This run uses the ASAP7 PDK with modified .lib files. The gates' delay, capacitance and power values were changed, so the results differ from those of the original ASAP7. The other PDK files (.lef, .gds, wire RC) are unchanged.

===== config.mk =====
export PLATFORM = asap7
export DESIGN_NAME = ttl_74193_sequencer
export DESIGN_NICKNAME = d
export VERILOG_FILES = /design/src/rtl/ttl_74193_seq_pkg.sv /design/src/rtl/ttl_74193_seq_phase_timer.sv /design/src/rtl/ttl_74193_sequencer.sv
export SDC_FILE = /design/constraint.sdc
export NUM_CORES = 1
export LEC_CHECK = 0
export BC_NLDM_LIB_FILES = /design/modified/asap7sc7p5t_AO_RVT_FF_nldm_211120.lib /design/modified/asap7sc7p5t_INVBUF_RVT_FF_nldm_220122.lib /design/modified/asap7sc7p5t_OA_RVT_FF_nldm_211120.lib /design/modified/asap7sc7p5t_SIMPLE_RVT_FF_nldm_211120.lib /design/modified/asap7sc7p5t_SEQ_RVT_FF_nldm_220123.lib
export BUFFER_PORTS_ARGS = -buffer_cell BUFx2_ASAP7_75t_R
export CORE_MARGIN = 1.5
export CORE_UTILIZATION = 25
export CORNER = BC
export CTS_CLUSTER_SIZE = 20
export DETAILED_ROUTE_END_ITERATION = 8
export GPL_TIMING_DRIVEN = 1
export MAX_ROUTING_LAYER = M5
export PLACE_DENSITY = 0.42
export SETUP_SLACK_MARGIN = 10.0
export SYNTH_ARGS = -nofsm -noshare
export SYNTH_HDL_FRONTEND = slang
export SYNTH_SLANG_ARGS = --single-unit

===== constraint.sdc =====
# times in ps, capacitances in fF
create_clock -name CP -period 857 [get_ports CP]
set_input_delay 171.4 -clock CP [delete_from_list [all_inputs] [get_ports CP]]
set_output_delay 171.4 -clock CP [all_outputs]
set_load 0.5 [all_outputs]

===== src/rtl/ttl_74193_seq_pkg.sv =====
// Shared definitions for the 74193 command sequencer.
// Holds the command opcode encoding used on cmd_op and the sequencer
// state enumeration shared by the top level and the testbench.
package ttl_74193_seq_pkg;

    localparam logic [1:0] OP_CLEAR = 2'b00;
    localparam logic [1:0] OP_LOAD  = 2'b01;
    localparam logic [1:0] OP_UP    = 2'b10;
    localparam logic [1:0] OP_DOWN  = 2'b11;

    typedef enum logic [2:0] {
        ST_IDLE  = 3'd0,
        ST_CLEAR = 3'd1,
        ST_LOAD  = 3'd2,
        ST_LOW   = 3'd3,
        ST_HIGH  = 3'd4,
        ST_DONE  = 3'd5
    } state_t;

endpackage


===== src/rtl/ttl_74193_seq_phase_timer.sv =====
// Loadable down-counter that times the LOW and HIGH phases of a count pulse.
// Ports:
//   clk      - clock, rising edge
//   rst      - asynchronous active-high reset
//   load     - load load_val this cycle (start of a new phase)
//   load_val - phase length minus one
//   expired  - high in the last cycle of the current phase
module ttl_74193_seq_phase_timer #(
    parameter int CNT_W = 1
) (
    input  logic             clk,
    input  logic             rst,
    input  logic             load,
    input  logic [CNT_W-1:0] load_val,
    output logic             expired
);

    logic [CNT_W-1:0] cnt;

    always_ff @(posedge clk or posedge rst) begin
        if (rst) begin
            cnt <= '0;
        end else if (load) begin
            cnt <= load_val;
        end else if (cnt != '0) begin
            cnt <= cnt - CNT_W'(1);
        end
    end

    // Loading length-1 makes a one-cycle phase expire in its first cycle.
    assign expired = (cnt == '0);

endmodule


===== src/rtl/ttl_74193_sequencer.sv =====
// Command sequencer for a 74193 presettable up/down counter.
// Converts a valid/ready command stream (clear, load, count up N, count
// down N) into correctly ordered strobes on the counter pins, keeps a shadow
// copy of the expected count and flags any disagreement with the counter.
// Ports:
//   CP, MR                     - clock (rising edge), async active-high reset
//   cmd_valid/cmd_ready        - command handshake
//   cmd_op/cmd_data/cmd_count  - opcode, load value, pulse count N
//   CNT_MR/CNT_PL_bar/CNT_CPU/CNT_CPD/CNT_D - drive the counter
//   Q, TCU_bar, TCD_bar        - counter feedback used for checking only
//   done                       - one-cycle pulse at command completion
//   shadow_q                   - expected counter value
//   wraps                      - shadow wrap-arounds in the last up/down
//   mismatch                   - sticky counter/shadow disagreement flag
module ttl_74193_sequencer
    import ttl_74193_seq_pkg::*;
#(
    parameter int WIDTH             = 4,
    parameter int STEP_WIDTH        = 8,
    parameter int PULSE_LOW_CYCLES  = 1,
    parameter int PULSE_HIGH_CYCLES = 1
) (
    input  logic                  CP,
    input  logic                  MR,
    input  logic                  cmd_valid,
    output logic                  cmd_ready,
    input  logic [1:0]            cmd_op,
    input  logic [WIDTH-1:0]      cmd_data,
    input  logic [STEP_WIDTH-1:0] cmd_count,
    output logic                  CNT_MR,
    output logic                  CNT_PL_bar,
    output logic                  CNT_CPU,
    output logic                  CNT_CPD,
    output logic [WIDTH-1:0]      CNT_D,
    input  logic [WIDTH-1:0]      Q,
    input  logic                  TCU_bar,
    input  logic                  TCD_bar,
    output logic                  done,
    output logic [WIDTH-1:0]      shadow_q,
    output logic [STEP_WIDTH-1:0] wraps,
    output logic                  mismatch
);

    localparam int MAX_CYCLES = (PULSE_LOW_CYCLES > PULSE_HIGH_CYCLES) ?
                                PULSE_LOW_CYCLES : PULSE_HIGH_CYCLES;
    // Timer holds length-1, so $clog2(MAX_CYCLES) bits suffice.
    localparam int TMR_W = (MAX_CYCLES < 2) ? 1 : $clog2(MAX_CYCLES);
    localparam logic [TMR_W-1:0] LOW_RELOAD  = TMR_W'(PULSE_LOW_CYCLES - 1);
    localparam logic [TMR_W-1:0] HIGH_RELOAD = TMR_W'(PULSE_HIGH_CYCLES - 1);

    function automatic logic [STEP_WIDTH-1:0] sat_inc(input logic [STEP_WIDTH-1:0] v);
        return (v == '1) ? v : v + STEP_WIDTH'(1);
    endfunction

    state_t                state, state_n;
    logic                  dir_down, dir_n;
    logic [STEP_WIDTH-1:0] pulses_left;
    logic                  start;
    logic                  tmr_load;
    logic [TMR_W-1:0]      tmr_val;
    logic                  tmr_expired;
    logic                  q_differs, tcu_err, tcd_err;

    ttl_74193_seq_phase_timer #(
        .CNT_W (TMR_W)
    ) u_phase_timer (
        .clk      (CP),
        .rst      (MR),
        .load     (tmr_load),
        .load_val (tmr_val),
        .expired  (tmr_expired)
    );

    // The counter is cleared both by our own reset and by a CLEAR command.
    assign CNT_MR = MR | (state == ST_CLEAR);

    assign q_differs = (state == ST_DONE) && (Q != shadow_q);
    // Carry/borrow may only be active while the shadow sits at the terminal value.
    assign tcu_err   = !TCU_bar && !CNT_CPU && (shadow_q != '1);
    assign tcd_err   = !TCD_bar && !CNT_CPD && (shadow_q != '0);

    always_comb begin
        state_n  = state;
        dir_n    = dir_down;
        start    = 1'b0;
        tmr_load = 1'b0;
        tmr_val  = LOW_RELOAD;
        case (state)
            ST_IDLE, ST_DONE: begin
                if (cmd_valid && cmd_ready) begin
                    start = 1'b1;
                    case (cmd_op)
                        OP_CLEAR: state_n = ST_CLEAR;
                        OP_LOAD:  state_n = ST_LOAD;
                        default: begin
                            dir_n = (cmd_op == OP_DOWN);
                            if (cmd_count == '0) begin
                                state_n = ST_DONE;
                            end else begin
                                state_n  = ST_LOW;
                                tmr_load = 1'b1;
                            end
                        end
                    endcase
                end else begin
                    state_n = ST_IDLE;
                end
            end
            ST_CLEAR, ST_LOAD: state_n = ST_DONE;
            ST_LOW: begin
                if (tmr_expired) begin
                    state_n  = ST_HIGH;
                    tmr_load = 1'b1;
                    tmr_val  = HIGH_RELOAD;
                end
            end
            ST_HIGH: begin
                if (tmr_expired) begin
                    if (pulses_left != '0) begin
                        state_n  = ST_LOW;
                        tmr_load = 1'b1;
                    end else begin
                        state_n = ST_DONE;
                    end
                end
            end
            default: state_n = ST_IDLE;
        endcase
    end

    always_ff @(posedge CP or posedge MR) begin
        if (MR) begin
            state       <= ST_IDLE;
            dir_down    <= 1'b0;
            pulses_left <= '0;
            cmd_ready   <= 1'b0;
            done        <= 1'b0;
            CNT_PL_bar  <= 1'b1;
            CNT_CPU     <= 1'b1;
            CNT_CPD     <= 1'b1;
            CNT_D       <= '0;
            shadow_q    <= '0;
            wraps       <= '0;
            mismatch    <= 1'b0;
        end else begin
            state     <= state_n;
            dir_down  <= dir_n;
            // Strobes are registered from the next state so they switch on the
            // same edge that enters the state.
            cmd_ready  <= (state_n == ST_IDLE) || (state_n == ST_DONE);
            done       <= (state_n == ST_DONE);
            CNT_PL_bar <= (state_n != ST_LOAD);
            CNT_CPU    <= !((state_n == ST_LOW) && !dir_n);
            CNT_CPD    <= !((state_n == ST_LOW) && dir_n);

            if (start && (cmd_op == OP_LOAD)) begin
                CNT_D <= cmd_data;
            end
            if (start && ((cmd_op == OP_UP) || (cmd_op == OP_DOWN))) begin
                wraps       <= '0;
                pulses_left <= cmd_count;
            end

            case (state)
                ST_CLEAR: shadow_q <= '0;
                ST_LOAD:  shadow_q <= CNT_D;
                ST_LOW: begin
                    // Leaving LOW is the counter's rising edge.
                    if (tmr_expired) begin
                        pulses_left <= pulses_left - STEP_WIDTH'(1);
                        if (dir_down) begin
                            shadow_q <= shadow_q - WIDTH'(1);
                            if (shadow_q == '0) wraps <= sat_inc(wraps);
                        end else begin
                            shadow_q <= shadow_q + WIDTH'(1);
                            if (shadow_q == '1) wraps <= sat_inc(wraps);
                        end
                    end
                end
                default: ;
            endcase

            if (state == ST_CLEAR) begin
                mismatch <= 1'b0;
            end else if (q_differs || tcu_err || tcd_err) begin
                mismatch <= 1'b1;
            end
        end
    end

endmodule


===== asap7_excerpts/config.mk =====
# Some lines of asap7/config.mk
# The design's config.mk overrides what is set with ?=.
export DONT_USE_CELLS          = *x1p*_ASAP7* *xp*_ASAP7*
export DONT_USE_CELLS          += SDF* ICG*
export MIN_ROUTING_LAYER       ?= M2
export MIN_CLK_ROUTING_LAYER   ?= M4
export MAX_ROUTING_LAYER       ?= M7

===== asap7_excerpts/tech.lef =====
# Some lines of asap7/lef/asap7_tech_1x_201209.lef
LAYER M2
  TYPE ROUTING ;
  DIRECTION HORIZONTAL ;
  WIDTH 0.018 ;
  PITCH 0.045 0.036 ;
END M2
LAYER M3
  TYPE ROUTING ;
  DIRECTION VERTICAL ;
  PITCH 0.036 ;
  WIDTH 0.018 ;
END M3
LAYER M4
  TYPE ROUTING ;
  DIRECTION HORIZONTAL ;
  PITCH 0.048 ;
  WIDTH 0.024 ;
END M4
LAYER M5
  TYPE ROUTING ;
  DIRECTION VERTICAL ;
  PITCH 0.048 ;
  WIDTH 0.024 ;
END M5
LAYER M6
  TYPE ROUTING ;
  DIRECTION HORIZONTAL ;
  PITCH 0.064 ;
  WIDTH 0.032 ;
END M6
LAYER M7
  TYPE ROUTING ;
  DIRECTION VERTICAL ;
  PITCH 0.064 ;
  WIDTH 0.032 ;
  TYPE ROUTING ;
  DIRECTION VERTICAL ;
END M7
# Some lines of asap7/lef/asap7sc7p5t_28_R_1x_220121a.lef
SITE asap7sc7p5t
  CLASS CORE ;
  SIZE 0.054 BY 0.270 ;
END asap7sc7p5t

===== asap7_excerpts/setRC.tcl =====
# Some lines of asap7/setRC.tcl
# Resistance in kohm and capacitance in fF, per um of wire. Final timing uses extracted values instead.
set_layer_rc -layer M2 -resistance 4.62311E-02 -capacitance 1.84542E-01
set_layer_rc -layer M3 -resistance 3.63251E-02 -capacitance 1.53955E-01
set_layer_rc -layer M4 -resistance 2.03083E-02 -capacitance 1.89434E-01
set_layer_rc -layer M5 -resistance 1.93005E-02 -capacitance 1.71593E-01
set_layer_rc -layer M6 -resistance 1.18619E-02 -capacitance 1.76146E-01
set_layer_rc -layer M7 -resistance 1.25311E-02 -capacitance 1.47030E-01
set_wire_rc -signal -resistance 3.23151E-02 -capacitance 1.73323E-01
set_wire_rc -clock -resistance 5.13971E-02 -capacitance 1.44549E-01

===== asap7_excerpts/modified/cells.lib =====
/* Modified .lib (not the original ASAP7 values) */
/* Excerpt of the modified library that the flow read. Cells: for some kinds of gate, the type with
   the most instances after synthesis of run 1. It also covers part of the worst setup path after
   synthesis of run 1. Some of that path's arcs have their delay table, with only the index points
   near the path's slews and loads. Of an arc's conditions, only those that set its delay on the
   path are kept. The other tables are samples, cut to their first index points. All files have the
   units and conditions of the first. Other cells, attributes and tables are omitted. */
/* /design/modified/asap7sc7p5t_AO_RVT_FF_nldm_211120.lib (modified) */
library (asap7sc7p5t_AO_RVT_FF_nldm_211120) {
  delay_model : table_lookup;
  capacitive_load_unit (1,ff);
  leakage_power_unit : "1pW";
  time_unit : "1ps";
  voltage_unit : "1V";
  nom_voltage : 0.77;
  lu_table_template (delay_template_7x7_x1) {
    variable_1 : input_net_transition;
    variable_2 : total_output_net_capacitance;
  }
  cell (AO21x1_ASAP7_75t_R) {
    area : 0.08748;
    leakage_power () {
      value : 55.7703;
    }
    pin (Y) {
      direction : output;
      function : "(A1 * A2) + (B)";
    }
    pin (A1) {
      direction : input;
      capacitance : 0.899012;
    }
    pin (A2) {
      direction : input;
      capacitance : 0.919551;
    }
    pin (B) {
      direction : input;
      capacitance : 0.919971;
    }
  }
  cell (AO32x1_ASAP7_75t_R) {
    area : 0.11664;
    pin (Y) {
      direction : output;
      function : "(A1 * A2 * A3) + (B1 * B2)";
      timing () {
        related_pin : "A2";
        timing_sense : positive_unate;
        timing_type : combinational;
        when : "(A1 * A3 * B1 * !B2)";
        cell_fall (delay_template_7x7_x1) {
          index_1 ("10, 20");
          index_2 ("0.72, 1.44");
          values ( \
            "20.9688, 23.3622", \
            "23.2195, 25.606" \
          );
        }
      }
    }
    pin (A1) {
      direction : input;
      capacitance : 0.806103;
    }
    pin (A2) {
      direction : input;
      capacitance : 0.681119;
    }
    pin (A3) {
      direction : input;
      capacitance : 0.7503;
    }
    pin (B1) {
      direction : input;
      capacitance : 0.704568;
    }
    pin (B2) {
      direction : input;
      capacitance : 0.642479;
    }
  }
}
/* /design/modified/asap7sc7p5t_INVBUF_RVT_FF_nldm_220122.lib (modified) */
library (asap7sc7p5t_INVBUF_RVT_FF_nldm_211120) {
  lu_table_template (delay_template_7x7_x1) {
    variable_1 : input_net_transition;
    variable_2 : total_output_net_capacitance;
  }
  power_lut_template (power_template_7x7_x1) {
    variable_1 : input_transition_time;
    variable_2 : total_output_net_capacitance;
  }
  cell (BUFx2_ASAP7_75t_R) {
    area : 0.0729;
    pin (Y) {
      direction : output;
      function : "A";
      timing () {
        related_pin : "A";
        timing_sense : positive_unate;
        timing_type : combinational;
        cell_fall (delay_template_7x7_x1) {
          index_1 ("5, 10");
          index_2 ("2.88, 5.76");
          values ( \
            "25.7491, 32.0446", \
            "28.4544, 34.7016" \
          );
        }
      }
    }
    pin (A) {
      direction : input;
      capacitance : 0.802088;
    }
  }
  cell (BUFx3_ASAP7_75t_R) {
    area : 0.08748;
    leakage_power () {
      value : 122.637;
    }
    pin (Y) {
      direction : output;
      function : "A";
    }
    pin (A) {
      direction : input;
      capacitance : 0.963983;
    }
  }
  cell (INVx1_ASAP7_75t_R) {
    area : 0.04374;
    leakage_power () {
      value : 24.136;
    }
    pin (Y) {
      direction : output;
      function : "!A";
      timing () {
        related_pin : "A";
        timing_sense : negative_unate;
        timing_type : combinational;
        cell_rise (delay_template_7x7_x1) {
          index_1 ("5, 10, 20");
          index_2 ("0.72, 1.44, 2.88");
          values ( \
            "7.87653, 10.8715, 16.7361", \
            "10.118, 13.4218, 19.2599", \
            "13.2901, 17.6785, 24.5937" \
          );
        }
      }
      internal_power () {
        related_pin : "A";
        rise_power (power_template_7x7_x1) {
          index_1 ("5, 10");
          index_2 ("0.72, 1.44, 2.88");
          values ( \
            "0.126452, 0.130234, 0.133337", \
            "0.121752, 0.124028, 0.126332" \
          );
        }
      }
    }
    pin (A) {
      direction : input;
      capacitance : 0.772599;
    }
  }
}
/* /design/modified/asap7sc7p5t_OA_RVT_FF_nldm_211120.lib (modified) */
library (asap7sc7p5t_OA_RVT_FF_nldm_211120) {
  lu_table_template (delay_template_7x7_x1) {
    variable_1 : input_net_transition;
    variable_2 : total_output_net_capacitance;
  }
  cell (OA21x2_ASAP7_75t_R) {
    area : 0.10206;
    leakage_power () {
      value : 81.6912;
    }
    pin (Y) {
      direction : output;
      function : "(A1 * B) + (A2 * B)";
      timing () {
        related_pin : "A1";
        timing_sense : positive_unate;
        timing_type : combinational;
        cell_rise (delay_template_7x7_x1) {
          index_1 ("5, 10, 20");
          index_2 ("1.44, 2.88, 5.76");
          values ( \
            "21.7765, 25.3, 31.3352", \
            "23.8113, 27.3356, 33.3662", \
            "27.7126, 31.2006, 37.2189" \
          );
        }
      }
    }
    pin (A1) {
      direction : input;
      capacitance : 0.760579;
    }
    pin (A2) {
      direction : input;
      capacitance : 0.797643;
    }
    pin (B) {
      direction : input;
      capacitance : 0.782675;
    }
  }
}
/* /design/modified/asap7sc7p5t_SIMPLE_RVT_FF_nldm_211120.lib (modified) */
library (asap7sc7p5t_SIMPLE_RVT_FF_nldm_250407) {
  lu_table_template (delay_template_7x7) {
    variable_1 : input_net_transition;
    variable_2 : total_output_net_capacitance;
  }
  power_lut_template (power_template_7x7) {
    variable_1 : input_transition_time;
    variable_2 : total_output_net_capacitance;
  }
  cell (AND3x1_ASAP7_75t_R) {
    area : 0.08748;
    cell_leakage_power : 83.1822;
    leakage_power () {
      value : 83.1822;
    }
    pin (Y) {
      direction : output;
      function : "(A * B * C)";
      timing () {
        related_pin : "A";
        timing_sense : positive_unate;
        timing_type : combinational;
        cell_rise (delay_template_7x7) {
          index_1 ("5, 10, 20");
          index_2 ("0.72, 1.44");
          values ( \
            "25.9757, 30.1974", \
            "28.0466, 32.2448", \
            "32.1515, 36.3718" \
          );
        }
      }
    }
    pin (A) {
      direction : input;
      capacitance : 0.646789;
    }
    pin (B) {
      direction : input;
      capacitance : 0.606323;
    }
    pin (C) {
      direction : input;
      capacitance : 0.638963;
    }
  }
  cell (FAx1_ASAP7_75t_R) {
    area : 0.20412;
    cell_leakage_power : 101.801;
    leakage_power () {
      value : 101.801;
    }
    pin (CON) {
      direction : output;
      function : "(!A * !B) + (!A * !CI) + (!B * !CI)";
      timing () {
        related_pin : "A";
        timing_sense : negative_unate;
        timing_type : combinational;
        cell_rise (delay_template_7x7) {
          index_1 ("5, 10");
          index_2 ("0.72, 1.44, 2.88");
          values ( \
            "20.9287, 26.5607, 37.701", \
            "22.9466, 28.5976, 39.7709" \
          );
        }
      }
    }
    pin (SN) {
      direction : output;
      function : "(A * B * !CI) + (A * !B * CI) + (!A * B * CI) + (!A * !B * !CI)";
    }
    pin (A) {
      direction : input;
      capacitance : 2.24761;
    }
    pin (B) {
      direction : input;
      capacitance : 2.46618;
    }
    pin (CI) {
      direction : input;
      capacitance : 1.81642;
    }
  }
  cell (NAND2x1_ASAP7_75t_R) {
    area : 0.08748;
    cell_leakage_power : 57.688;
    leakage_power () {
      value : 57.688;
    }
    pin (Y) {
      direction : output;
      function : "(!A) + (!B)";
      timing () {
        related_pin : "A";
        timing_sense : negative_unate;
        timing_type : combinational;
        cell_rise (delay_template_7x7) {
          index_1 ("20, 40");
          index_2 ("0.72, 1.44, 2.88");
          values ( \
            "16.7202, 19.9796, 25.519", \
            "22.4298, 26.6187, 33.8364" \
          );
        }
      }
      internal_power () {
        related_pin : "B";
        rise_power (power_template_7x7) {
          index_1 ("5, 10");
          index_2 ("0.72, 1.44, 2.88");
          values ( \
            "0.266762, 0.291657, 0.314435", \
            "0.243302, 0.264902, 0.290024" \
          );
        }
      }
    }
    pin (A) {
      direction : input;
      capacitance : 1.39188;
    }
    pin (B) {
      direction : input;
      capacitance : 1.39391;
    }
  }
  cell (NOR2x1_ASAP7_75t_R) {
    area : 0.08748;
    cell_leakage_power : 35.3221;
    leakage_power () {
      value : 35.3221;
    }
    pin (Y) {
      direction : output;
      function : "(!A * !B)";
      timing () {
        related_pin : "A";
        timing_sense : negative_unate;
        timing_type : combinational;
        cell_rise (delay_template_7x7) {
          index_1 ("5, 10");
          index_2 ("0.72, 1.44, 2.88");
          values ( \
            "10.5026, 13.4267, 19.1458", \
            "12.3891, 15.4065, 21.1542" \
          );
        }
      }
    }
    pin (A) {
      direction : input;
      capacitance : 1.18749;
    }
    pin (B) {
      direction : input;
      capacitance : 1.20357;
    }
  }
  cell (OR2x2_ASAP7_75t_R) {
    area : 0.08748;
    pin (Y) {
      direction : output;
      function : "(A) + (B)";
      timing () {
        related_pin : "B";
        timing_sense : positive_unate;
        timing_type : combinational;
        cell_rise (delay_template_7x7) {
          index_1 ("20, 40");
          index_2 ("1.44, 2.88");
          values ( \
            "29.58, 33.4693", \
            "35.9941, 39.9882" \
          );
        }
      }
    }
    pin (A) {
      direction : input;
      capacitance : 0.832473;
    }
    pin (B) {
      direction : input;
      capacitance : 0.829461;
    }
  }
  cell (OR3x1_ASAP7_75t_R) {
    area : 0.08748;
    cell_leakage_power : 56.7892;
    leakage_power () {
      value : 56.7892;
    }
    pin (Y) {
      direction : output;
      function : "(A) + (B) + (C)";
    }
    pin (A) {
      direction : input;
      capacitance : 0.947858;
    }
    pin (B) {
      direction : input;
      capacitance : 0.889121;
    }
    pin (C) {
      direction : input;
      capacitance : 0.937089;
    }
  }
  cell (TIEHIx1_ASAP7_75t_R) {
    area : 0.04374;
    cell_leakage_power : 0.691877;
    leakage_power () {
      value : 0.691877;
    }
    pin (H) {
      direction : output;
      function : "1";
    }
  }
  cell (XOR2x2_ASAP7_75t_R) {
    area : 0.16038;
    cell_leakage_power : 119.867;
    leakage_power () {
      value : 119.867;
    }
    pin (Y) {
      direction : output;
      function : "(A * !B) + (!A * B)";
      timing () {
        related_pin : "A";
        timing_sense : non_unate;
        timing_type : combinational;
        cell_rise (delay_template_7x7) {
          index_1 ("5, 10");
          index_2 ("1.44, 2.88, 5.76");
          values ( \
            "40.6047, 45.149, 52.8849", \
            "43.1839, 47.7355, 55.4699" \
          );
        }
      }
    }
    pin (A) {
      direction : input;
      capacitance : 1.05558;
    }
    pin (B) {
      direction : input;
      capacitance : 1.14664;
    }
  }
}
/* /design/modified/asap7sc7p5t_SEQ_RVT_FF_nldm_220123.lib (modified) */
library (asap7sc7p5t_SEQ_RVT_FF_nldm_220123) {
  lu_table_template (delay_template_7x7) {
    variable_1 : input_net_transition;
    variable_2 : total_output_net_capacitance;
  }
  power_lut_template (passive_power_template_7x1) {
    variable_1 : input_transition_time;
  }
  cell (DFFASRHQNx1_ASAP7_75t_R) {
    area : 0.37908;
    leakage_power () {
      value : 175.417;
    }
    pin (QN) {
      direction : output;
      function : "IQN";
      timing () {
        related_pin : "CLK";
        timing_sense : non_unate;
        timing_type : rising_edge;
        cell_rise (delay_template_7x7) {
          index_1 ("5, 10, 20");
          index_2 ("0.72, 1.44");
          values ( \
            "39.53, 43.3091", \
            "41.1511, 44.9411", \
            "44.0485, 47.8388" \
          );
        }
      }
    }
    pin (CLK) {
      direction : input;
      capacitance : 0.679255;
      internal_power () {
        when : "(!D * !RESETN * !SETN * !QN)";
        rise_power (passive_power_template_7x1) {
          index_1 ("5, 10");
          values ( \
            "0.478335, 0.471414" \
          );
        }
      }
    }
    pin (D) {
      direction : input;
      capacitance : 0.841629;
    }
    pin (RESETN) {
      direction : input;
      capacitance : 1.08393;
    }
    pin (SETN) {
      direction : input;
      capacitance : 1.57202;
    }
    ff (IQN,IQNN) {
      clear : "!SETN";
      clocked_on : "CLK";
      next_state : "!D";
      preset : "!RESETN";
    }
  }
}

The following results are with the modified .lib, not the original.
Word-level counts from Yosys, hierarchy flattened
Index checks and enable logic that the tools add are counted.

cells by class
  reductions and logical operators = 34
  mux-type cells = 36
  equality and inequality tests = 16
  $add $sub $neg = 5
  bitwise operators = 1

operators by type and width
  kind                                               number
  two-way mux 8 bit                                  10
  two-way mux 1 bit                                  15
  two-way mux 3 bit                                  5
  one-hot mux 3 bit (4 select lines)                 1
  one-hot mux 4 bit (3 select lines)                 1
  logical AND 1 bit                                  10
  == test 3 x 2 -> 1 bit (second input constant)     3
  == test 3 bit (second input constant)              3
  adder 8 x 1 -> 8 bit (second input constant)       1
  == test 8 bit (second input constant)              1
  zero test 8 bit                                    1
  two-way mux 4 bit                                  2
  nonzero test 8 bit                                 1
  subtractor 8 x 1 -> 8 bit (second input constant)  1
  zero test 1 bit                                    7
  zero test 3 bit                                    2
  one-hot mux 3 bit (2 select lines)                 1
  OR reduction 2 bit                                 3
  adder 4 x 1 -> 4 bit (second input constant)       1
  == test 2 bit (second input constant)              2
  == test 4 bit (second input constant)              1
  zero test 4 bit                                    1
  logical OR 1 bit                                   4
  inequality test 4 bit                              1
  other kinds (14)                                   14

storage, ports and cells
  output and inout port bits = 23
  input bits = 23
  register bits = 35
  word-level logic and storage cells = 105

Longest topological paths before layout
Gate-level depths: netlist of run 1.

  depth after elaboration = 9
  mapped depth = 7
  depth with buffers taken out = 6

Hierarchy
Synthesis of run 1 repeated with hierarchy kept, for this count alone.

unflattened totals
  cell total of the unflattened synthesis = 241
  area total of the unflattened synthesis = 32.338 µm²

modules (own cells, without submodules)
  module                     area each (µm²)  times used  cells an instance
  ttl_74193_sequencer        31.726           1           237
  ttl_74193_seq_phase_timer  0.612            1           4

Least setup slack after synthesis of run 1
Ideal clock, no wire load.

  path kind = input to register
  start = in cmd_count[2]
  end = reg CNT_CPU
  data arrival time = 363.8 ps
  data required time = 840.9 ps
  stages on the path = 6
  path buffers = 1
  slack = 477.2 ps
  setup time = 16.1 ps
  path through = OR4x1 -> OR3x1 -> AO32x1 -> BUFx2 -> NAND2x1 -> OR2x2

on the way
  cells in the longest elaborated chain, start to end = 8

ends and longest elaborated chain
  what                                line                        source
  start, declared                     ttl_74193_sequencer.sv:29   input logic [STEP_WIDTH-1:0] cmd_count,
  zero test 8 bit                     ttl_74193_sequencer.sv:97   if (cmd_count == '0) begin
  two-way mux 3 bit                   ttl_74193_sequencer.sv:97
  one-hot mux 3 bit (2 select lines)  ttl_74193_sequencer.sv:92   case (cmd_op)
  two-way mux 3 bit                   ttl_74193_sequencer.sv:90   if (cmd_valid && cmd_ready) begin
  one-hot mux 3 bit (4 select lines)  ttl_74193_sequencer.sv:88   case (state)
  net state_n[1]                      ttl_74193_sequencer.sv:55   state_t state, state_n;
  == test 3 x 2 -> 1 bit              ttl_74193_sequencer.sv:153  CNT_CPU <= !((state_n == ST_LOW) && !dir_n);
  logical AND 1 bit                   ttl_74193_sequencer.sv:153
  zero test 1 bit                     ttl_74193_sequencer.sv:153
  end signal, assigned                ttl_74193_sequencer.sv:153
  end, declared                       ttl_74193_sequencer.sv:32   output logic CNT_CPU,

The timed path passes the listed nets, and every way through them passes these cells.
A chain may end at the register's enable or synchronous reset.

Final worst setup path of run 1
  start = reg state[0]
  end = out CNT_MR

on the way
  cells in the longest elaborated chain, start to end = 2

ends and longest elaborated chain
  what                    line                        source
  start, declared         ttl_74193_sequencer.sv:55
  start signal, assigned  ttl_74193_sequencer.sv:146  state <= state_n;
  == test 3 x 1 -> 1 bit  ttl_74193_sequencer.sv:75   assign CNT_MR = MR | (state == ST_CLEAR);
  bitwise OR 1 bit        ttl_74193_sequencer.sv:75
  end, declared           ttl_74193_sequencer.sv:30   output logic CNT_MR,

Every way passes these cells.

Use of the excerpt's cells after synthesis of run 1
instances and area
  library cell                   number  area of all instances (µm²)
  DFFASRHQNx1                    34      12.889
  INVx1                          34      1.487
  NAND2x1                        14      1.225
  AO21x1                         13      1.137
  OR3x1                          13      1.137
  OA21x2                         10      1.021
  AND3x1                         10      0.875
  OR2x2                          7       0.612
  XOR2x2                         6       0.962
  NOR2x1                         6       0.525
  AO32x1                         5       0.583
  BUFx3                          3       0.262
  BUFx2                          3       0.219
  FAx1                           1       0.204
  TIEHIx1                        1       0.044
  types not in the excerpt (28)  58      7.509
  all cells                      218     30.691

Worst setup path after synthesis of run 1, arc by arc
Ideal clock, no wire load.

start of the path
  path kind = input to register
  arrival at the input port = 171.4 ps

arcs
  library cell  pins   transitions  input transition (ps)  load capacitance (fF)  cell delay (ps)  arrival at the output (ps)
  OR4x1         D->Y   fall->fall   0.0                    2.08                   49.2             220.6
  OR3x1         B->Y   fall->fall   27.9                   0.68                   39.4             260.0
  AO32x1        A2->Y  fall->fall   14.7                   0.80                   22.3             282.3
  BUFx2         A->Y   fall->fall   9.2                    5.58                   33.9             316.2
  NAND2x1       A->Y   fall->rise   27.8                   0.83                   19.5             335.7
  OR2x2         B->Y   rise->rise   20.5                   0.84                   28.1             363.8

at the end point
  data arrival time = 363.8 ps
  data required time = 840.9 ps
  slack = 477.2 ps

The following results are with the modified .lib, not the original.
==> metrics.md, run 1 <==
| Metric | Value |
|---|---|
| Status | finished clean |
| Count of cells resized by post-cts repair | 0 |
| Final #Nets | 318 |
| TritonCTS clock tree | done |
| Die Span X | 14.1 um |
| Clock-pin transition on the worst setup and hold timing paths | 36 ps |
| Routed length on M3 | around 320 um |
| Total instance count after detailed placement | 367 |
| Maximum level of the CTS H-tree | 2 |
| TritonCTS Buffers | 5 |
| Synth async-reset ratio | 1.00 |
| RSZ-0062 raised after global routing | false |
| Commonest cells in the netlist | DFFASRHQNx1, INVx1, NAND2x1 |
| Register-to-register path setup slack | between 400 and 500 ps |
| Switching share of total power | 0.396 |
| P_leak | 15.9 nW |
| Vert. Die Dim | 14.1 um |
| Yosys warnings | 1 |
| Root buf cell | BUFx4 |
| Proportion of netlist area held by the largest area contributor | 0.420 |
| Worst endpoint data arrival time | 319 ps |
| Transition at the pin with the smallest max-transition slack | roughly 220 ps |
| Type of origin of the critical path | flip-flop |
| Diode count | 0 |
| IO buf count | 45 |
| Post-CTS Setup Repair Bufs | 0 |
| Clock latency at the later pin of the worst-skew pair | 78 ps |
| Seq/Total Area, Yosys | 0.420 |
| Vias | 2253 |
| Floorplan row count | 40 |
| Post-detail-place hpwl | approximately 540 um |
| Mean instance size in the synthesized netlist | 0.141 sq um |
| Effective utilization at floorplan | 0.258 |
| Worst min-delay path category | reg2reg |
| Count of final max-slew check failures | 0 |
| Startpoint of the worst hold path | wraps[7] |
| Routability congestion estimate | 0.542 |
| Maximum clock frequency | just over 2 GHz |
| Hold Fails Final Rpt | 0 |
| Reg2reg path depth | 5 |
| Peak fanout along the critical path | 9 |
| Post-synth design cell area | slightly above 30 sq um |
| Nature of the critical path endpoint | output port |
| Layout-stage area growth over the synthesis result | 22.5% |
| Non-filler cells, final | 375 |
| Max cap viols | 0 |
| Sum Neg Setup Slack | 0 ps |
| CTS Hold Buffers Added | 0 |
| Endpoint of the worst hold-timing path | wraps[7] |
| Die Outline Area | 198 sq um |
| Global-route congestion overflow total | 0 |
| M2 Routed Length | 309 um |
| First DRT Iteration DRCs | 48 |
| Largest clock skew in the final design | 5.69 ps |
| Clock Sinks | 34 |
| First-pass DRT Iterations | 4 |
| Power spent charging and discharging nets | 0.000161 W |
| Fraction of layout instances using a drive strength above 1 | 0.325 |
| Ranking of synthesized cells by area | DFFASRHQNx1, INVx1, NAND2x1 |
| Worst slew margin relative to its limit | 0.307 |
| Core Region | 119 sq um |
| Post-detailed-route count of antenna-violating nets | 0 |
| Gate power share | 0.460 |
| Via/cell ratio | 6.01 |
| Top-level I/O count | 46 |
| First-pass GRT wire length | 1100 um |
| Clk buf depth | 2 |
| Max VDD drop | 0.00288 V |
| Seq cells post-synth | 34 |
| Tot GR Track Use | 0.0565 |
| Dominant register cell in the synthesized netlist | DFFASRHQNx1 |
| Number of instances on the worst hold path | 1 |
| Final Setup Violations | 0 |
| Required time at the endpoint of the critical path | 686 ps |
| PwrDens | 10800 nW/um^2 |
| Number of instances in the synthesized netlist | 218 |
| Post-route fraction of the period consumed by the critical path | 0.572 |
| Classification of the worst setup path | reg2out |
| Yosys cell types | 43 |
| Cell taking the most area after synthesis | DFFASRHQNx1 |
| Final min period | 490 ps |
| Amount of wire on M4 after detailed routing | 39 um |
| Launching point of the worst reg2reg path | state[2] |
| Pin count of the biggest net entering global routing | 35 |
| Internal power summed over all cells | 0.000246 W |
| Number of fillers in the final layout | about 600 |
| Endpoint of the most critical register-to-register path | CNT_CPD |
| Post-Route WL | 705 um |
| WL per Instance | 1.88 um |
| Clock network fraction of design power | 0.131 |
| Sequential power share | 0.408 |
| Number of global-route vias before repair | 2207 |
| Number of design rule violations left after detail routing | 0 |
[layout by cell type, fill, tap and decap left out, drive strengths merged, types with 2 or more instances in the layout]
master / instances
AND2: 3
AND3: 10
AND4: 6
AND5: 3
AO21: 15
AO221: 3
AO222: 2
AO32: 5
AOI21: 6
BUF: 51
DFFASRHQN: 34
INV: 38
NAND2: 15
NAND3: 2
NOR2: 6
OA21: 10
OA211: 3
OAI21: 8
OR2: 8
OR3: 14
OR4: 5
TIEHI: 34
XOR2: 6
[critical path, stage by stage, from the launching register on]
cell         delay, ps
DFFASRHQNx1         81
INVx1               46
AND3x1              57
OR2x2               36
BUFx2               23
[registers in the layout, summed over array words and instances (netlist names)]
register and count:
wraps 8, CNT_CPD 1, done 1, CNT_D 4, CNT_CPU 1, dir_down 1
shadow_q 4, state 3, mismatch 1, cmd_ready 1, CNT_PL_bar 1, pulses_left 8
[metrics by stage]
stage | worst slack [ps] | total power, W | hold WS (ps) | area, sq um | util
floorplan | 477 | 0.000333 | 47.3 | 32.1 | -
global placement | 438 | 0.000358 | 49.2 | 36.7 | 0.309
detailed placement | 437 | 0.000358 | 49.6 | 36.7 | 0.309
CTS | 362 | 0.000410 | 49.4 | 37.6 | 0.316
global route | 353 | 0.000421 | 50.5 | 37.6 | 0.316
finish | 367 | 0.000406 | 49.2 | 37.6 | 0.316
[cell type report]
cell class,count,area [sq um],area share
well taps,80,2.33,0.0621
clock buffers,6,0.685,0.0182
flip-flops and latches,34,12.9,0.343
inverters,36,1.65,0.0438
tie cells,34,1.49,0.0396
multi-input cells,138,15.1,0.401
clock inverters,2,0.175,0.00465
repair buffers,45,3.28,0.0873
[how the worst max path moves through the flow]
stage,from,to,slack (ps),depth (start not counted)
global route,state[0],CNT_MR,353,4
finish,state[0],CNT_MR,367,4
detailed placement,MR,CNT_MR,437,3
global placement,MR,CNT_MR,438,3
CTS,state[0],CNT_MR,362,4
floorplan,cmd_count[2],CNT_CPU,477,6
[power by group through the flow]
stage                     clock network, W  registers (W)  logic (W)
after floorplan                          0       0.000155   0.000178
final                            0.0000533       0.000166   0.000187
after global placement                   0       0.000169   0.000189
after detailed placement                 0       0.000169   0.000189
after global routing             0.0000558       0.000169   0.000197
after CTS                        0.0000542       0.000166   0.000189
[cell families after synthesis]
logic type	Yosys count	share of synthesized area
and+or+nand+nor	74	0.238
AOI/OAI and AO/OA	56	0.210
buffers and inverters	45	0.0869
DFF	34	0.420
xor gates and xnor gates	7	0.0371
adders and majority gates	1	0.00665
other	1	0.00143
[metal layers]
metal,track usage,up-vias,share of wire
M2,0.102,1263,0.44
M1,-,867,-
M6,-,0,0
M4,0.0138,32,0.055
M5,0.0179,0,0.055
M7,-,-,0
M3,0.0795,91,0.45
Note: power is estimated with default switching activity, not from simulation.
==> inputs of run 2 (changes only) <==
ABC_AREA = 1   (was default)
PLACE_DENSITY = 0.43   (was 0.42)
clock period = 440 ps   (was 857 ps; I/O delays follow)
The following results are with the modified .lib, not the original.
==> metrics.md, run 2 <==
| Metric | Value |
|---|---|
| Status | finished clean |
| Number of global-route vias before repair | 2406 |
| Yosys cell types | 36 |
| Final #Nets | 366 |
| Transition at the pin with the smallest max-transition slack | between 100 and 150 ps |
| Clk buf depth | 2 |
| Peak fanout along the critical path | 5 |
| Worst-case setup slack after placement | roughly 110 ps |
| CTS Hold Buffers Added | 0 |
| CP bufs+invs | 1 |
| Synth async-reset ratio | 1.00 |
| Cell taking the most area after synthesis | DFFASRHQNx1 |
| Clock Sinks | 34 |
| Global routing usage on M3 | 0.0866 |
| Pin count of the biggest net entering global routing | 22 |
| Top-level I/O count | 46 |
| Standard cell area after detailed placement | 40.9 sq um |
| Proportion of netlist area held by the largest area contributor | 0.378 |
| Post-Route WL | 774 um |
| Via/cell ratio | 5.72 |
| RSZ-0062 raised after global routing | false |
| First DRT Iteration DRCs | 39 |
| Type of origin of the critical path | flip-flop |
| Maximum level of the CTS H-tree | 2 |
| TritonCTS Buffers | 5 |
| Sequential power share | 0.359 |
| Worst slew margin relative to its limit | 0.586 |
| WL per Instance | 1.81 um |
| Seq/Total Area, Yosys | 0.378 |
| Global routing's busiest layer | M2 |
| Clock latency at the later pin of the worst-skew pair | 78 ps |
| Yosys warnings | 1 |
| Worst-case setup margin in the final layout | 87.3 ps |
| Top Family by Delay on Critical Path | flip-flops |
| Count of final max-slew check failures | 0 |
| PwrDens | 19900 nW/um^2 |
| First-pass DRT Iterations | 4 |
| Post-detailed-route count of antenna-violating nets | 0 |
| Worst endpoint data arrival time | 265 ps |
| P_leak | between 15 and 20 nW |
| Diode count | 0 |
| Max VDD drop | 0.00284 V |
| Clock-pin transition on the worst setup and hold timing paths | between 30 and 40 ps |
| Classification of the worst setup path | reg2out |
| Required time at the endpoint of the critical path | 352 ps |
| Post-route cell area | about 42 sq um |
| Clock network fraction of design power | 0.115 |
| Number of design rule violations left after detail routing | 0 |
| Critical Path, Cell by Cell | NAND2x1, OAI21x1, BUFx2 |
| Layout-stage area growth over the synthesis result | 22.4% |
| Leading cell type in the layout, fill and taps excluded | BUFx2 |
| Internal power summed over all cells | 0.000451 W |
| Worst min-delay path category | in2reg |
| Routability congestion estimate | 0.546 |
| Post-CTS Setup Repair Bufs | 0 |
| Sum Neg Setup Slack | 0 ps |
| Power spent charging and discharging nets | 0.000380 W |
| Maximum clock frequency | 2.84 GHz |
| Effective utilization at floorplan | 0.259 |
| Fraction of layout instances using a drive strength above 1 | 0.280 |
| Global-route congestion overflow total | 0 |
| Seq cells post-synth | 34 |
| Final min period | 353 ps |
| Count of cells resized by post-cts repair | 0 |
| Leading cell types in the layout, fill and taps excluded | BUFx2, INVx1, DFFASRHQNx1, TIEHIx1 |
| Most repeated cell in the gate-level netlist after synthesis | INVx1 |
| Ranking of synthesized cells by area | DFFASRHQNx1, AO21x1, NAND2x1 |
| Gate power share | 0.526 |
| Registers with the most flip-flops | pulses_left: 8 flops, wraps: 8 flops |
| Die Outline Area | 215 sq um |
| Mean instance size in the synthesized netlist | between 0.1 and 0.15 sq um |
| GR M2 Demand/Resource | 0.106 |
| Number of instances in the synthesized netlist | 260 |
| Root buf cell | BUFx4 |
| M4 capacity usage during global routing | 0.0139 |
| Post-route total power | 0.000831 W |
| Number of fillers in the final layout | 707 |
| Tot GR Track Use | 0.0595 |
| TritonCTS clock tree | done |
| First-pass GRT wire length | 1210 um |
| Commonest cells in the netlist | INVx1, DFFASRHQNx1, AO21x1, NAND2x1, NOR2x1 |
| Cell at the slowest stage of the critical path | DFFASRHQNx1 |
| IO buf count | 45 |
| Worst slack on hold paths | 31.0 ps |
| Largest clock skew in the final design | 5.23 ps |
| Final Setup Violations | 0 |
| Floorplan row count | 42 |
| Post-detail-place hpwl | 628 um |
| Post-route fraction of the period consumed by the critical path | 0.802 |
| Post-synth design cell area | 34.1 sq um |
| Hold Fails Final Rpt | 0 |
| Nature of the critical path endpoint | output port |
| Max cap viols | 0 |
| Vert. Die Dim | 14.7 um |
| Switching share of total power | 0.457 |
| Core Region | around 130 sq um |
| Dominant register cell in the synthesized netlist | DFFASRHQNx1 |
| Delay of the slowest cell on the worst path | 76 ps |
| Vias | 2441 |
| Die Span X | approximately 15 um |
==> run 2: cell types whose count changed in the layout (fill, tap and decap cells not counted), sizes merged, moves of 5 or more <==
cell | before | now
AOI22 | 1 | 6
XOR2 | 6 | 0
NOR2 | 6 | 32
OA21 | 10 | 2
OR4 | 5 | 0
INV | 38 | 59
AND2 | 3 | 9
AND4 | 6 | 0
NAND2 | 15 | 29
AOI21 | 6 | 17
AO21 | 15 | 29
OR2 | 8 | 2
OR3 | 14 | 0
==> run 2: layout make-up <==
type	count	area [sq um]	area share
multi-input cells	165	17.8	0.428
flip-flops and latches	34	12.9	0.309
repair buffers	46	3.37	0.0808
inverters	56	2.86	0.0685
well taps	84	2.45	0.0587
tie cells	34	1.49	0.0357
clock buffers	5	0.510	0.0122
clock inverters	3	0.292	0.00699
==> run 2: path summary, 6_finish.rpt <==
kind / from / to / slack [ps] / cells after the start
worst max-delay path: state[1] / CNT_MR / 87 / 3
min in group asynchronous: MR / wraps[6] / 34 / 2
worst min register to register: pulses_left[4] / pulses_left[4] / 57 / 2
max in group asynchronous: MR / CNT_PL_bar / 265 / 3
worst min-delay path: cmd_count[6] / pulses_left[6] / 31 / 3
worst max register to register: state[1] / wraps[6] / 114 / 7
==> run 2: per-layer routing <==
metal	share of wire	wire (um)
M2	0.44	337
M3	0.48	368
M4	0.043	33
M5	0.045	35
M6	0	0
M7	0	0
==> run 2: power groups by stage <==
stage / registers [W] / clock network (W) / logic, W
floorplan: 0.000299 / 0 / 0.000372
global placement: 0.000304 / 0 / 0.000442
detailed placement: 0.000304 / 0 / 0.000442
CTS: 0.000299 / 0.0000988 / 0.000444
global route: 0.000302 / 0.000102 / 0.000461
finish: 0.000298 / 0.0000958 / 0.000437
==> run 2: metrics by stage <==
step / cells / utilization
after floorplan: 293 / -
after global placement: 419 / 0.311
after detailed placement: 419 / 0.311
after CTS: 427 / 0.317
after global routing: 427 / 0.317
final: 427 / 0.317
==> run 2: kinds of logic (layout without fill, tap and decap cells) <==
| kind of cell | Yosys count | in the layout | synth area share |
|---|---|---|---|
| adders and majority gates | 1 | 1 | 0.00599 |
| and+or+nand+nor | 83 | 83 | 0.236 |
| xor gates and xnor gates | 5 | 5 | 0.0235 |
| DFF | 34 | 34 | 0.378 |
| buffers and inverters | 60 | 110 | 0.0967 |
| other | 1 | 34 | 0.00128 |
| AOI/OAI and AO/OA | 76 | 76 | 0.258 |
==> run 2: tightest hold or removal path, cell delays in order <==
cell and delay (ps):
BUFx2 22, AOI22x1 9, NAND2x1 9
==> inputs of run 3 (changes only) <==
ABC_AREA = 0   (was 1)
PLACE_DENSITY = 0.44   (was 0.43)
clock period = 310 ps   (was 440 ps; I/O delays follow)
The following results are with the modified .lib, not the original.
==> metrics.md, run 3 (synthesized netlist as in run 1, its figures left out) <==
| Metric | Value |
|---|---|
| Floorplan row count | 40 |
| Post-route fraction of the period consumed by the critical path | 1.04 |
| Post-detailed-route count of antenna-violating nets | 0 |
| Final #Nets | 343 |
| Clock-pin transition on the worst setup and hold timing paths | 35 ps |
| Maximum level of the CTS H-tree | 2 |
| RSZ-0062 raised after global routing | true |
| Maximum clock frequency | 3.11 GHz |
| CTS Hold Buffers Added | 0 |
| Max VDD drop | 0.00758 V |
| Worst slew margin relative to its limit | 0.709 |
| Final Setup Violations | 1 |
| Number of fillers in the final layout | 602 |
| P_leak | 18.7 nW |
| First-pass DRT Iterations | 2 |
| Classification of the worst setup path | reg2out |
| Number of design rule violations left after detail routing | 0 |
| Pin count of the biggest net entering global routing | 16 |
| Post-Route WL | roughly 740 um |
| Global routing usage on M3 | 0.0846 |
| Worst endpoint data arrival time | 259 ps |
| Transition at the pin with the smallest max-transition slack | just over 90 ps |
| TritonCTS clock tree | done |
| Worst-case setup slack after placement | 15.6 ps |
| Via/cell ratio | 5.96 |
| Count of final max-slew check failures | 0 |
| Clock Sinks | 34 |
| Top-level I/O count | 46 |
| Die Span X | 14.1 um |
| Status | finished, violations left |
| Core Region | 119 sq um |
| Vias | 2382 |
| PwrDens | 29900 nW/um^2 |
| GR M2 Demand/Resource | 0.0978 |
| Vert. Die Dim | 14.1 um |
| TritonCTS Buffers | 5 |
| Leading cell type in the layout, fill and taps excluded | BUFx2 |
| Clk buf depth | 2 |
| Largest clock skew in the final design | ~4.9 ps |
| M4 capacity usage during global routing | 0.0148 |
| First DRT Iteration DRCs | 38 |
| Fraction of layout instances using a drive strength above 1 | 0.384 |
| Root buf cell | BUFx4 |
| Violations in the final reports | setup timing |
| Non-filler cells, final | 400 |
| Number of global-route vias before repair | 2230 |
| Clock latency at the later pin of the worst-skew pair | 77 ps |
| Global routing's busiest layer | M2 |
| Nature of the critical path endpoint | output port |
| Post-route total power | 0.00121 W |
| IO buf count | 45 |
| Worst min-delay path category | in2reg |
| Global-route congestion overflow total | 0 |
| Total instance count after detailed placement | 384 |
| Diode count | 0 |
| Effective utilization at floorplan | 0.258 |
| First-pass GRT wire length | 1110 um |
| Leading cell types in the layout, fill and taps excluded | BUFx2, DFFASRHQNx1, TIEHIx1 |
| Type of origin of the critical path | flip-flop |
| Die Outline Area | between 150 and 200 sq um |
| Required time at the endpoint of the critical path | between 200 and 250 ps |
| WL per Instance | 1.84 um |
| Tot GR Track Use | 0.0578 |
| Post-detail-place hpwl | 582 um |
| Layout-stage area growth over the synthesis result | 31.5% |
| Final min period | between 300 and 400 ps |
| Registers with the most flip-flops | pulses_left: 8 flops, wraps: 8 flops |
| End-of-flow core utilization | 0.339 |
| Routability congestion estimate | 0.562 |
| Hold Fails Final Rpt | 0 |
| Worst-case setup margin in the final layout | -11.5 ps |
| Peak fanout along the critical path | 2 |
| Max cap viols | 0 |
## run 3: cell count changes in the layout (fill, tap and decap cells not counted), sizes merged, moves of 6 or more
cell	change
NOR2	-26
OR2	+6
OA21	+8
XOR2	+6
OR3	+14
AOI21	-11
INV	-20
AO21	-14
AND2	-6
NAND2	-14
BUF	+23
AND4	+6
## run 3: final timing paths
kind,start,to,slack (ps),depth (start not counted)
worst max-delay path,state[2],CNT_MR,-11,4
worst min-delay path,cmd_count[2],pulses_left[2],8,3
worst max register to register,state[0],cmd_ready,9,6
worst min register to register,wraps[7],wraps[7],48,1
max in group asynchronous,MR,pulses_left[2],207,3
min in group asynchronous,MR,state[1],10,2
## run 3: per-stage QoR
stage | cell area, sq um | TNS, ps | hold WS, ps
floorplan | 32.1 | 0 | 47.3
global placement | 38.3 | 0 | 49.2
detailed placement | 38.3 | 0 | 48.9
CTS | 39.9 | -15.7 | 5.44
global route | 40.4 | -18.7 | 4.46
finish | 40.4 | -11.5 | 7.66
## run 3: cell type report
class | instances | area, sq um | area share
Tap cell | 80 | 2.33 | 0.0578
Inverter | 36 | 1.69 | 0.0419
Sequential cell | 34 | 12.9 | 0.319
Clock inverter | 3 | 0.292 | 0.00722
Clock buffer | 5 | 0.510 | 0.0126
Tie cell | 34 | 1.49 | 0.0368
Timing Repair Buffer | 69 | 5.66 | 0.140
Multi-Input combinational cell | 139 | 15.5 | 0.384
## run 3: critical path, cell delays in order, from the launching register on
cell and delay (ps):
DFFASRHQNx1 61, BUFx6f 32, AND3x4 36, OR2x2 30
BUFx3 22
## run 3: metal layers
layer / wire (um) / part of all wire / vias up
M1: - / - / 921
M2: 291 / 0.39 / 1316
M3: 345 / 0.47 / 115
M4: 57 / 0.077 / 30
M5: 43 / 0.058 / 0
M6: 0 / 0 / 0
M7: 0 / 0 / -
## run 3: timing repair
action / CTS / global route
pin swaps: 3 / 5
endpoints found under the setup margin: 1 / 4
cloned: 0 / 1
setup buffers: 5 / 2
resized for setup: 12 / 1
endpoints found under the hold margin: 0 / 0
## run 3: where the power goes
group          switching, W  internal, W  leakage, nW
registers         0.0000678     0.000347         3.55
logic              0.000325     0.000335         14.7
clock network     0.0000823    0.0000521        0.527
